--- config.mk ---
export PLATFORM = ihp-sg13g2
export DESIGN_NAME = serial_add_ctrl
export DESIGN_NICKNAME = d
export VERILOG_FILES = /design/src/rtl/serial_add_ctrl.sv
export SDC_FILE = /design/constraint.sdc
export NUM_CORES = 1
export LEC_CHECK = 0
export BUFFER_PORTS_ARGS = -buffer_cell sg13g2_buf_2
export CORE_MARGIN = 25
export CORE_UTILIZATION = 51
export CTS_CLUSTER_SIZE = 4
export DETAILED_ROUTE_END_ITERATION = 8
export PLACE_DENSITY = 0.78
export SETUP_SLACK_MARGIN = 0.5
export SYNTH_ARGS = -nofsm -noshare
export SYNTH_HDL_FRONTEND = slang
export SYNTH_SLANG_ARGS = --single-unit
--- constraint.sdc ---
create_clock -name clk -period 1 [get_ports clk]
set_clock_uncertainty 0.05 [all_clocks]
set_input_delay 0.15 -clock clk [delete_from_list [all_inputs] [get_ports clk]]
set_output_delay 0.15 -clock clk [all_outputs]
set_load 0.02 [all_outputs]
--- src/rtl/serial_add_ctrl.sv ---
// Bit-serial add/subtract sequencer: one 1-bit full adder walks two
// WIDTH-bit operands LSB-first, with a registered carry between bits.
module serial_add_ctrl #(
    parameter int WIDTH = 16
) (
    input  logic             clk,
    input  logic             reset,
    input  logic             start,
    input  logic             sub,
    input  logic             cin,
    input  logic [WIDTH-1:0] a,
    input  logic [WIDTH-1:0] b,
    output logic             busy,
    output logic             done,
    output logic [WIDTH-1:0] sum,
    output logic             cout,
    output logic             overflow
);

    localparam int CW = $clog2(WIDTH) + 1;

    localparam logic [1:0] IDLE = 2'd0;
    localparam logic [1:0] RUN  = 2'd1;
    localparam logic [1:0] DONE = 2'd2;

    localparam logic [CW-1:0] CNT_MSB  = CW'(WIDTH - 2);
    localparam logic [CW-1:0] CNT_LAST = CW'(WIDTH - 1);

    logic [1:0]       state_q, state_d;
    logic [WIDTH-1:0] op_a_q, op_a_d;
    logic [WIDTH-1:0] op_b_q, op_b_d;
    logic [WIDTH-1:0] sum_q, sum_d;
    logic [CW-1:0]    count_q, count_d;
    logic             carry_q, carry_d;
    logic             c_msb_q, c_msb_d;
    logic             cout_q, cout_d;
    logic             ovf_q, ovf_d;

    logic fa_s;
    logic fa_c;

    full_adder u_full_adder (
        .a  (op_a_q[0]),
        .b  (op_b_q[0]),
        .ci (carry_q),
        .s  (fa_s),
        .co (fa_c)
    );

    always_comb begin
        state_d = state_q;
        op_a_d  = op_a_q;
        op_b_d  = op_b_q;
        sum_d   = sum_q;
        count_d = count_q;
        carry_d = carry_q;
        c_msb_d = c_msb_q;
        cout_d  = cout_q;
        ovf_d   = ovf_q;
        case (state_q)
            IDLE: begin
                if (start) begin
                    // subtraction is a + ~b + 1, so sub needs no later storage
                    op_a_d  = a;
                    op_b_d  = sub ? ~b : b;
                    carry_d = sub ? 1'b1 : cin;
                    count_d = '0;
                    sum_d   = '0;
                    state_d = RUN;
                end
            end
            RUN: begin
                op_a_d  = op_a_q >> 1;
                op_b_d  = op_b_q >> 1;
                sum_d   = {fa_s, sum_q[WIDTH-1:1]};
                carry_d = fa_c;
                count_d = count_q + CW'(1);
                if (count_q == CNT_MSB) begin
                    c_msb_d = fa_c;
                end
                if (count_q == CNT_LAST) begin
                    cout_d  = fa_c;
                    ovf_d   = c_msb_q ^ fa_c;
                    state_d = DONE;
                end
            end
            DONE: begin
                state_d = IDLE;
            end
            default: begin
                state_d = IDLE;
            end
        endcase
    end

    always_ff @(posedge clk) begin
        if (reset) begin
            state_q <= IDLE;
            op_a_q  <= '0;
            op_b_q  <= '0;
            sum_q   <= '0;
            count_q <= '0;
            carry_q <= 1'b0;
            c_msb_q <= 1'b0;
            cout_q  <= 1'b0;
            ovf_q   <= 1'b0;
        end else begin
            state_q <= state_d;
            op_a_q  <= op_a_d;
            op_b_q  <= op_b_d;
            sum_q   <= sum_d;
            count_q <= count_d;
            carry_q <= carry_d;
            c_msb_q <= c_msb_d;
            cout_q  <= cout_d;
            ovf_q   <= ovf_d;
        end
    end

    assign busy     = (state_q != IDLE);
    assign done     = (state_q == DONE);
    assign sum      = sum_q;
    assign cout     = cout_q;
    assign overflow = ovf_q;

endmodule

module full_adder (
    input  logic a,
    input  logic b,
    input  logic ci,
    output logic s,
    output logic co
);

    assign s  = a ^ b ^ ci;
    assign co = (a & b) | (ci & (a ^ b));

endmodule

* Word level (Yosys, flattened, before mapping)
Cells that the tools add are included.
** Word-level totals
- Word-level logic and storage cells :: 45
- Input bits :: 37
- Register bits after elaboration :: 59
** Cells by class
- Eq/ne operators :: 6
- Muxes and demuxes :: 15
- Bitwise logic cells :: 7
- Add/subtract/negate cells :: 1
- Reduce and logical (&&, ||, !) cells :: 7
** Operators by type and width (number)
- one-hot mux 16 bit (2 select lines) :: 3
- two-way mux 16 bit :: 4
- inverter 16 bit :: 1
- equality test 5 x 4 -> 1 bit, second input constant :: 2
- one-hot mux 5 bit (2 select lines) :: 1
- AND reduction 2 bit :: 4
- adder 5 x 1 -> 5 bit, second input constant :: 1
- two-way mux 5 bit :: 1
- two-way mux 2 bit :: 2
- != test 2 bit, second input constant :: 2
- one-hot mux 2 bit (2 select lines) :: 1
- nonzero test 2 bit :: 2
- bitwise XOR 1 bit :: 3
- bitwise AND 1 bit :: 2
- equality test 2 x 1 -> 1 bit, second input constant :: 1
- equality test 2 bit, second input constant :: 1
- zero test 2 bit :: 1
- two-way mux 1 bit :: 2
- one-hot mux 1 bit (2 select lines) :: 1
- bitwise OR 1 bit :: 1

* Longest topological paths before layout
Gate-level depths: netlist (run 1).
- Depth after elaboration :: 4
- Mapped depth :: 6
- Depth with buffers taken out :: 4

* Modules after synthesis
A second synthesis (run 1) with hierarchy kept.
** Second synthesis, totals
- Cells, all modules :: 346
- Area, all modules :: 5777.0 um^2
** By module, submodules not included
- serial_add_ctrl :: cells each 341, sequential area each 2890.3 um^2, instances 1, area an instance 5724.4 um^2
- full_adder :: cells each 5, sequential area each 0.0 um^2, instances 1, area an instance 52.6 um^2

* Least setup slack after synthesis (run 1)
Ideal clock, no wire load.
- Path kind :: register to register
- Start :: register state_q[1]
- End :: register cout_q (netlist: cout)
- Stages on the path, launching flop included :: 7
- Path buffers :: 2
- Required time :: 0.828 ns
- Path slack :: 0.060 ns
- Arrival :: 0.767 ns
- Clock period less this slack :: 0.940 ns
- Cells stage by stage :: dfrbpq_1 buf_4 nand2b_1 buf_4 nor3_2 mux2_1 nor2b_1
** On the way
- Cells in the longest elaborated chain, start to end :: 2
** RTL lines
- start: declaration :: RTL line 29 : logic [1:0] state_q, state_d;
- start signal: assignment :: RTL line 108 : state_q <= state_d;
- equality test 2 x 1 -> 1 bit :: RTL line 60 : case (state_q)
- AND reduction 2 bit (no line)
- end signal: assignment :: RTL line 115 : cout_q <= cout_d;
- end: declaration :: RTL line 36 : logic cout_q, cout_d;
No other way between the ends.
A chain may end at the register's enable or synchronous reset.

* Final worst setup path (run 1)
- Start :: register state_q[0]
- End :: register count_q[3]
** On the way
- Cells in the longest elaborated chain, start to end :: 3
** RTL lines
- equality test 2 x 1 -> 1 bit or zero test 2 bit (tied branches) :: RTL line 60
- nonzero test 2 bit (no line) or != test 2 bit (tied branches)
- AND reduction 2 bit (no line)
- end signal: assignment :: RTL line 112 : count_q <= count_d;
- end: declaration :: RTL line 33 : logic [CW-1:0] count_q, count_d;
Several ways; a longest one is shown, not always the timed one.

==> out/qor.yml, run 1 <==
synthesis:
  ys.flop_type: "dfrbpq_1"
  yosys_warnings: 1
  synthDistinctLibCells: 30
  synth.area.top_cells: "dfrbpq_1 52%, nor2_1 13%, a22oi_1 6.8%"
  synthCells: 354
  syn_area_mm2: 0.00558
  yosysTopAreaCell: "dfrbpq_1"
  synth-seq-cells: 59
  avgSynthCellArea_um2: 15.8
  synth_top_area_share: 0.518
  yosysSeqAreaShare: 0.518
power_and_ir_drop:
  p_switching_mw: 1.19
  switching_share: 0.193
  ir_worst_vdd_v: 0.0185
  combPwrFrac: 0.109
  p_int_mw: 4.96
  p_leak_nw: 208
  seq_power_share: 0.553
  pwr-share-clk: 0.339
  p_per_area_mw_per_mm2: 697
final_layout:
  fill_cells: 354
  stdcell_area_mm2: 0.00882
  diodes: 0
  fin_nets: 601
  area_growth_pct: 57.9
  drive_gt1_frac: 0.360
route:
  vias: 3524
  vias_per_cell: 6.13
  wl_per_cell_um: 28.6
  firstDrtPassIters: 5
  antenna_left: 0
  wirelength_um: 16400
  drc: 0
  drt_iter0_markers: 356
sta:
  hold_slack_ns: -0.0337
  fmax_mhz: 860
  worstMarginPinSlew_ns: 0.215
  finalHoldViolCount: 2
  setup_viol: 47
  finalCritPeriodShare: 1.16
  rsz0062_at_grt: "true"
  drv_slew: 0
  fin_ws_ns: -0.163
  maxSlewHeadroom: 0.914
  drv_fanout: 1
  timing.setup.tns_ns: -4.20
  period_minus_slack_ns: 1.16
die:
  rows: 27
  num_io_pins: 57
  die_y_um: 155
  start_util: 0.525
  die_area_mm2: 0.0239
  tap_cells: 0
  die_x_um: 155
  coreArea_mm2: 0.0106
worst_setup_path:
  worstSetupStartpointType: "register"
  cp_max_fo: 4
  path_class: "reg2reg"
  cp_data_required_time_ns: 1.16
  arrival_ns: 1.32
  end_kind: "register"
grt:
  busiest_layer: "Metal2"
  gr-usage-metal3: 0.113
  gr-total-overflow: 0
  metal4_usage: 0.00842
  grt_max_degree: 17
  first_global_vias: 3378
  grtUsagemetal2: 0.230
  track_usage: 0.0843
  antenna_found_initial: 0
  grt_pass1_wl_um: 22600
placed_design:
  place.gp.congestion: 0.499
  port-buffer-count: 56
  dpl.hpwl_um: 8830
  dpl-instance-area_mm2: 0.00683
cts:
  clkLatencyLatePin_ns: 0.33
  cts_root_buffer: "buf_4"
  htreeDepth: 4
  cts.reportedPaths.clkPinSlew_ns: 0.04
  clock_sinks: 59
  cts_tree: "done"
  clockBufferDepth: 2
  cts_buffers: 17
flow_run:
  maxCapViolCount: 0
outcome:
  status: "complete, but fails checks"
  violations: "hold timing, fanout limit, setup timing"
hold_path:
  min_path_type: "in2reg"
## power groups by stage
stage                     registers [mW]  logic, mW  clock network [mW]
final                               3.40      0.669                2.08
after global routing                3.40      0.722                2.21
after CTS                           3.39      0.569                2.09
after detailed placement            3.41      0.442                   0
after global placement              3.41      0.428                   0
after floorplan                     3.40      0.329                   0
## Yosys cell counts (all sizes together), types with 2 or more instances
library cell and instances:
xnor2 2, o21ai 22, a221oi 4, inv 5, nor4 16, and2 3
xor2 17, or2 2, nor2b 6, a21oi 18, dfrbpq 59, a22oi 35
nand2 23, buf 28, mux2 2, nor3 4, nor2 99, nand2b 4
## cell type report
| type | count | area [um2] | share of cell area |
|---|---|---|---|
| clock buffer | 25 | 450 | 0.0510 |
| clock inverter | 5 | 27.2 | 0.00309 |
| inverter | 5 | 45.4 | 0.00514 |
| multi-input combinational | 261 | 2760 | 0.313 |
| sequential | 59 | 2930 | 0.333 |
| tie | 59 | 428 | 0.0485 |
| timing repair buffer | 161 | 2180 | 0.247 |
## per-layer routing
layer | up-vias | wire length, um | part of all wire
Metal1 | 1642 | - | -
Metal2 | 1636 | 8590 | 0.52
Metal3 | 242 | 6130 | 0.37
Metal4 | 4 | 1670 | 0.10
Metal5 | - | 28 | 0.0017
## state kept, by name, indices dropped and copies added, names as in the netlist
register and cells:
op_a_q 16, op_b_q 16, sum 16, count_q 5, state_q 2, c_msb_q 1
carry_q 1, cout 1, overflow 1
## placed cells by master, fill, tap and decap left out, types with 2 or more instances in the layout
| cell type | synthesis | final |
|---|---|---|
| buf_16 | 0 | 6 |
| buf_4 | 2 | 4 |
| a21oi_1 | 17 | 9 |
| nor2_1 | 97 | 78 |
| dfrbpq_1 | 59 | 35 |
| or2_1 | 2 | 2 |
| a22oi_1 | 35 | 35 |
| xnor2_1 | 2 | 2 |
| dfrbpq_2 | 0 | 24 |
| nand2_1 | 22 | 6 |
| nor2_2 | 2 | 21 |
| nor4_2 | 0 | 14 |
| nand2b_1 | 4 | 4 |
| buf_1 | 13 | 71 |
| nor4_1 | 16 | 2 |
| nand2_2 | 1 | 17 |
| nor2b_2 | 0 | 2 |
| o21ai_1 | 22 | 22 |
| xor2_1 | 17 | 17 |
| inv_1 | 3 | 8 |
| buf_8 | 0 | 57 |
| a21oi_2 | 1 | 9 |
| nor3_2 | 1 | 3 |
| and2_1 | 3 | 3 |
| nor2b_1 | 6 | 4 |
| mux2_1 | 2 | 2 |
| tiehi | 1 | 59 |
| a221oi_1 | 4 | 4 |
| buf_2 | 13 | 48 |
## cells by family (layout without fill, tap and decap cells)
group / Yosys count / in the layout / synth area share
AOI/OAI and AO/OA: 80 / 80 / 0.147
xor gates and xnor gates: 19 / 19 / 0.0494
buffers and inverters: 33 / 196 / 0.0487
DFF: 59 / 59 / 0.518
muxes: 2 / 2 / 0.00650
other: 1 / 59 / 0.00130
and+or+nand+nor: 160 / 160 / 0.230
## final timing paths
path / start / endpoint / slack [ns] / cells after the start
max: state_q[0] / count_q[3] / -0.16 / 8
min: reset / count_q[2] / -0.03 / 2
max reg2reg: state_q[0] / count_q[3] / -0.16 / 8
min reg2reg: op_b_q[2] / op_b_q[2] / 0.25 / 2
## worst max-delay path: stages (launching register included)
cell and delay (ns):
dfrbpq_2 0.20, buf_2 0.09, buf_8 0.08, or2_1 0.09, nand2_2 0.10, buf_2 0.11, buf_1 0.07, a221oi_1 0.17
nor2_1 0.08
## timing repair
item                                    in CTS  in global routing
gates cloned                                 0                  0
pin swaps                                   15                 31
hold endpoints to repair                     2                  2
endpoints found under the setup margin      79                 79
gates resized for setup                    109                 45
setup buffers                               34                 14
## metrics by stage
stage / power, mW / util / std cells / hold slack (ns) / worst slack, ns
floorplan: 3.73 / - / 412 / 0.219 / 0.0646
global placement: 3.84 / 0.642 / 496 / 0.233 / 0.0420
detailed placement: 3.85 / 0.643 / 497 / 0.236 / -0.126
CTS: 6.05 / 0.789 / 561 / -0.0556 / -0.101
global route: 6.33 / 0.830 / 575 / -0.0423 / -0.235
finish: 6.15 / 0.830 / 575 / -0.0337 / -0.163
Note: power is estimated with default switching activity, not from simulation.
==> inputs of run 2 (changes only) <==
--- a/config.mk
+++ b/config.mk
@@ -5,9 +5,10 @@
 export SDC_FILE = /design/constraint.sdc
 export NUM_CORES = 1
 export LEC_CHECK = 0
+export ABC_AREA = 1
 export BUFFER_PORTS_ARGS = -buffer_cell sg13g2_buf_2
 export CORE_MARGIN = 25
-export CORE_UTILIZATION = 51
+export CORE_UTILIZATION = 50
 export CTS_CLUSTER_SIZE = 4
 export DETAILED_ROUTE_END_ITERATION = 8
 export PLACE_DENSITY = 0.78
==> out/qor.yml, run 2 <==
cts:
  clockBufferDepth: 2  # unchanged
  htreeDepth: 4  # unchanged
  cts_buffers: 17  # unchanged
  clkLatencyLatePin_ns: 0.33  # about the same
  clock_sinks: 59  # unchanged
  cts.reportedPaths.clkPinSlew_ns: 0.04  # about the same
  cts_root_buffer: "buf_4"  # unchanged
  cts_tree: "done"  # unchanged
route:
  vias: 2823  # was 3524
  antenna_left: 0  # unchanged
  firstDrtPassIters: 4  # was 5
  drt_iter0_markers: 286  # was 356
  wl_per_cell_um: 25.9  # was 28.6 um
  wirelength_um: 12900  # was 16400 um
  drc: 0  # unchanged
  vias_per_cell: 5.66  # was 6.13
worst_setup_path:
  arrival_ns: 1.18  # was 1.32 ns
  path_class: "reg2reg"  # unchanged
  cp_data_required_time_ns: 1.15  # was 1.16 ns
  cp_max_fo: 8  # was 4
  end_kind: "register"  # unchanged
  r2r_slack_ns: -0.03  # was -0.16 ns
  worstSetupStartpointType: "register"  # unchanged
sta:
  period_minus_slack_ns: 1.03  # was 1.16 ns
  worstMarginPinSlew_ns: 0.232  # was 0.215 ns
  finalHoldViolCount: 16  # was 2
  fin_ws_ns: -0.0318  # was -0.163 ns
  finalCritPeriodShare: 1.03  # was 1.16
  timing.setup.tns_ns: -0.106  # was -4.20 ns
  rsz0062_at_grt: "true"  # unchanged
  drv_slew: 0  # unchanged
  drv_fanout: 1  # unchanged
  maxSlewHeadroom: 0.907  # was 0.914
  hold_slack_ns: -0.0464  # was -0.0337 ns
  setup_viol: 7  # was 47
  fmax_mhz: 969  # was 860 MHz
power_and_ir_drop:
  p_total_mw: 5.95  # was 6.15 mW
  p_per_area_mw_per_mm2: 773  # was 697 mW/mm2
  p_leak_nw: 209  # was 208 nW
  ir_worst_vdd_v: 0.00728  # was 0.0185 V
grt:
  grt_pass1_wl_um: 18100  # was 22600 um
  track_usage: 0.0738  # was 0.0843
  grt_max_degree: 17  # unchanged
  first_global_vias: 2652  # was 3378
  antenna_found_initial: 0  # unchanged
  gr-total-overflow: 0  # unchanged
synthesis:
  synth_common_cells: "59 x dfrbpq_1, 48 x a22oi_1, 42 x nand2_1"  # was 97 x nor2_1, 59 x dfrbpq_1, 35 x a22oi_1
  yosysTopAreaCell: "dfrbpq_1"  # unchanged
  synth-seq-cells: 59  # unchanged
  yosys_warnings: 1  # unchanged
  synth.area.top_cells: "dfrbpq_1 57%, a22oi_1 10%, a21oi_1 7.2%"  # was dfrbpq_1 52%, nor2_1 13%, a22oi_1 6.8%
  syn_area_mm2: 0.00507  # was 0.00558 mm2
  yosysSeqAreaShare: 0.570  # was 0.518
  synth_top_area_share: 0.570  # was 0.518
  synth.most_common_cell: "dfrbpq_1"  # was nor2_1
  synthCells: 293  # was 354
  synthDistinctLibCells: 24  # was 30
  ys.flop_type: "dfrbpq_1"  # unchanged
  avgSynthCellArea_um2: 17.3  # was 15.8 um2
final_layout:
  fin_nets: 524  # was 601
  mostFrequentLayoutCells: "59 x tiehi, 57 x buf_1, 53 x buf_8"  # was 78 x nor2_1, 71 x buf_1, 59 x tiehi
  drive_gt1_frac: 0.351  # was 0.360
  layout_commonest_cell: "tiehi"  # was nor2_1
  area_growth_pct: 51.6  # was 57.9%
  final_util: 0.784  # was 0.830
  diodes: 0  # unchanged
placed_design:
  dpl.hpwl_um: 7650  # was 8830 um
  pre_cts_slack_ns: 0.000891  # was -0.126 ns
  place.gp.congestion: 0.486  # was 0.499
  port-buffer-count: 56  # unchanged
hold_path:
  min_path_type: "in2reg"  # unchanged
die:
  die_x_um: 151  # was 155 um
  coreArea_mm2: 0.00981  # was 0.0106 mm2
  start_util: 0.517  # was 0.525
  die_y_um: 151  # was 155 um
  die_area_mm2: 0.0227  # was 0.0239 mm2
  rows: 26  # was 27
  num_io_pins: 57  # unchanged
  tap_cells: 0  # unchanged
outcome:
  status: "complete, but fails checks"  # unchanged
  violations: "hold timing, fanout limit, setup timing"  # unchanged
flow_run:
  maxCapViolCount: 0  # unchanged
-- run 2: area by class of cell --
type                            count  area, um2
Clock buffer                       26        457
Inverter                           15        103
Sequential cell                    59       2930
Multi-Input combinational cell    196       2010
Clock inverter                      5       27.2
Tie cell                           59        428
Timing Repair Buffer              139       1730
Fill cell                         363       2120
-- run 2: what timing repair did --
action,4_1_cts,5_1_grt
resized for setup,62,48
hold endpoints to repair,19,18
pin swaps,8,12
endpoints found under the setup margin,79,79
setup buffers,30,13
gates cloned,0,0
-- run 2: kinds of logic after synthesis --
family,Yosys count,share of synthesized area
compound gates,92,0.181
xor+xnor,16,0.0458
buf+inv,37,0.0655
flops,59,0.570
other cells,1,0.00143
simple gates,88,0.136
-- run 2: through the flow --
stage,cells,instance area (um2)
after floorplan,351,5600
after global placement,425,6180
after detailed placement,425,6180
after CTS,486,7330
after global routing,499,7690
final,499,7690
-- run 2: critical path: stages (launching register included) --
cell and delay, ns:
dfrbpq_2 0.21, inv_4 0.04, nor2_2 0.11, buf_8 0.12, inv_1 0.04, nor2_2 0.09, nand2_1 0.11, nor2_2 0.08
nor3_2 0.05
-- run 2: where the power goes --
| group | internal [mW] | switching, mW |
|---|---|---|
| sequential | 3.31 | 0.0410 |
| clock | 1.32 | 0.758 |
| combinational | 0.247 | 0.271 |
-- run 2: routing by layer --
layer   routed length [um]  part of all wire  track usage  up-vias
Metal5                   0                 0            0        -
Metal4                 940             0.073      0.00124        0
Metal3                4460              0.34       0.0932      139
Metal2                7550              0.58        0.216     1279
Metal1                   -                 -            -     1405
-- run 2: final timing paths --
kind               from         end  depth (start not counted)
max          state_q[0]     c_msb_q                          8
min                a[9]   op_a_q[9]                          3
max reg2reg  state_q[0]     c_msb_q                          8
min reg2reg  op_a_q[10]  op_a_q[10]                          2
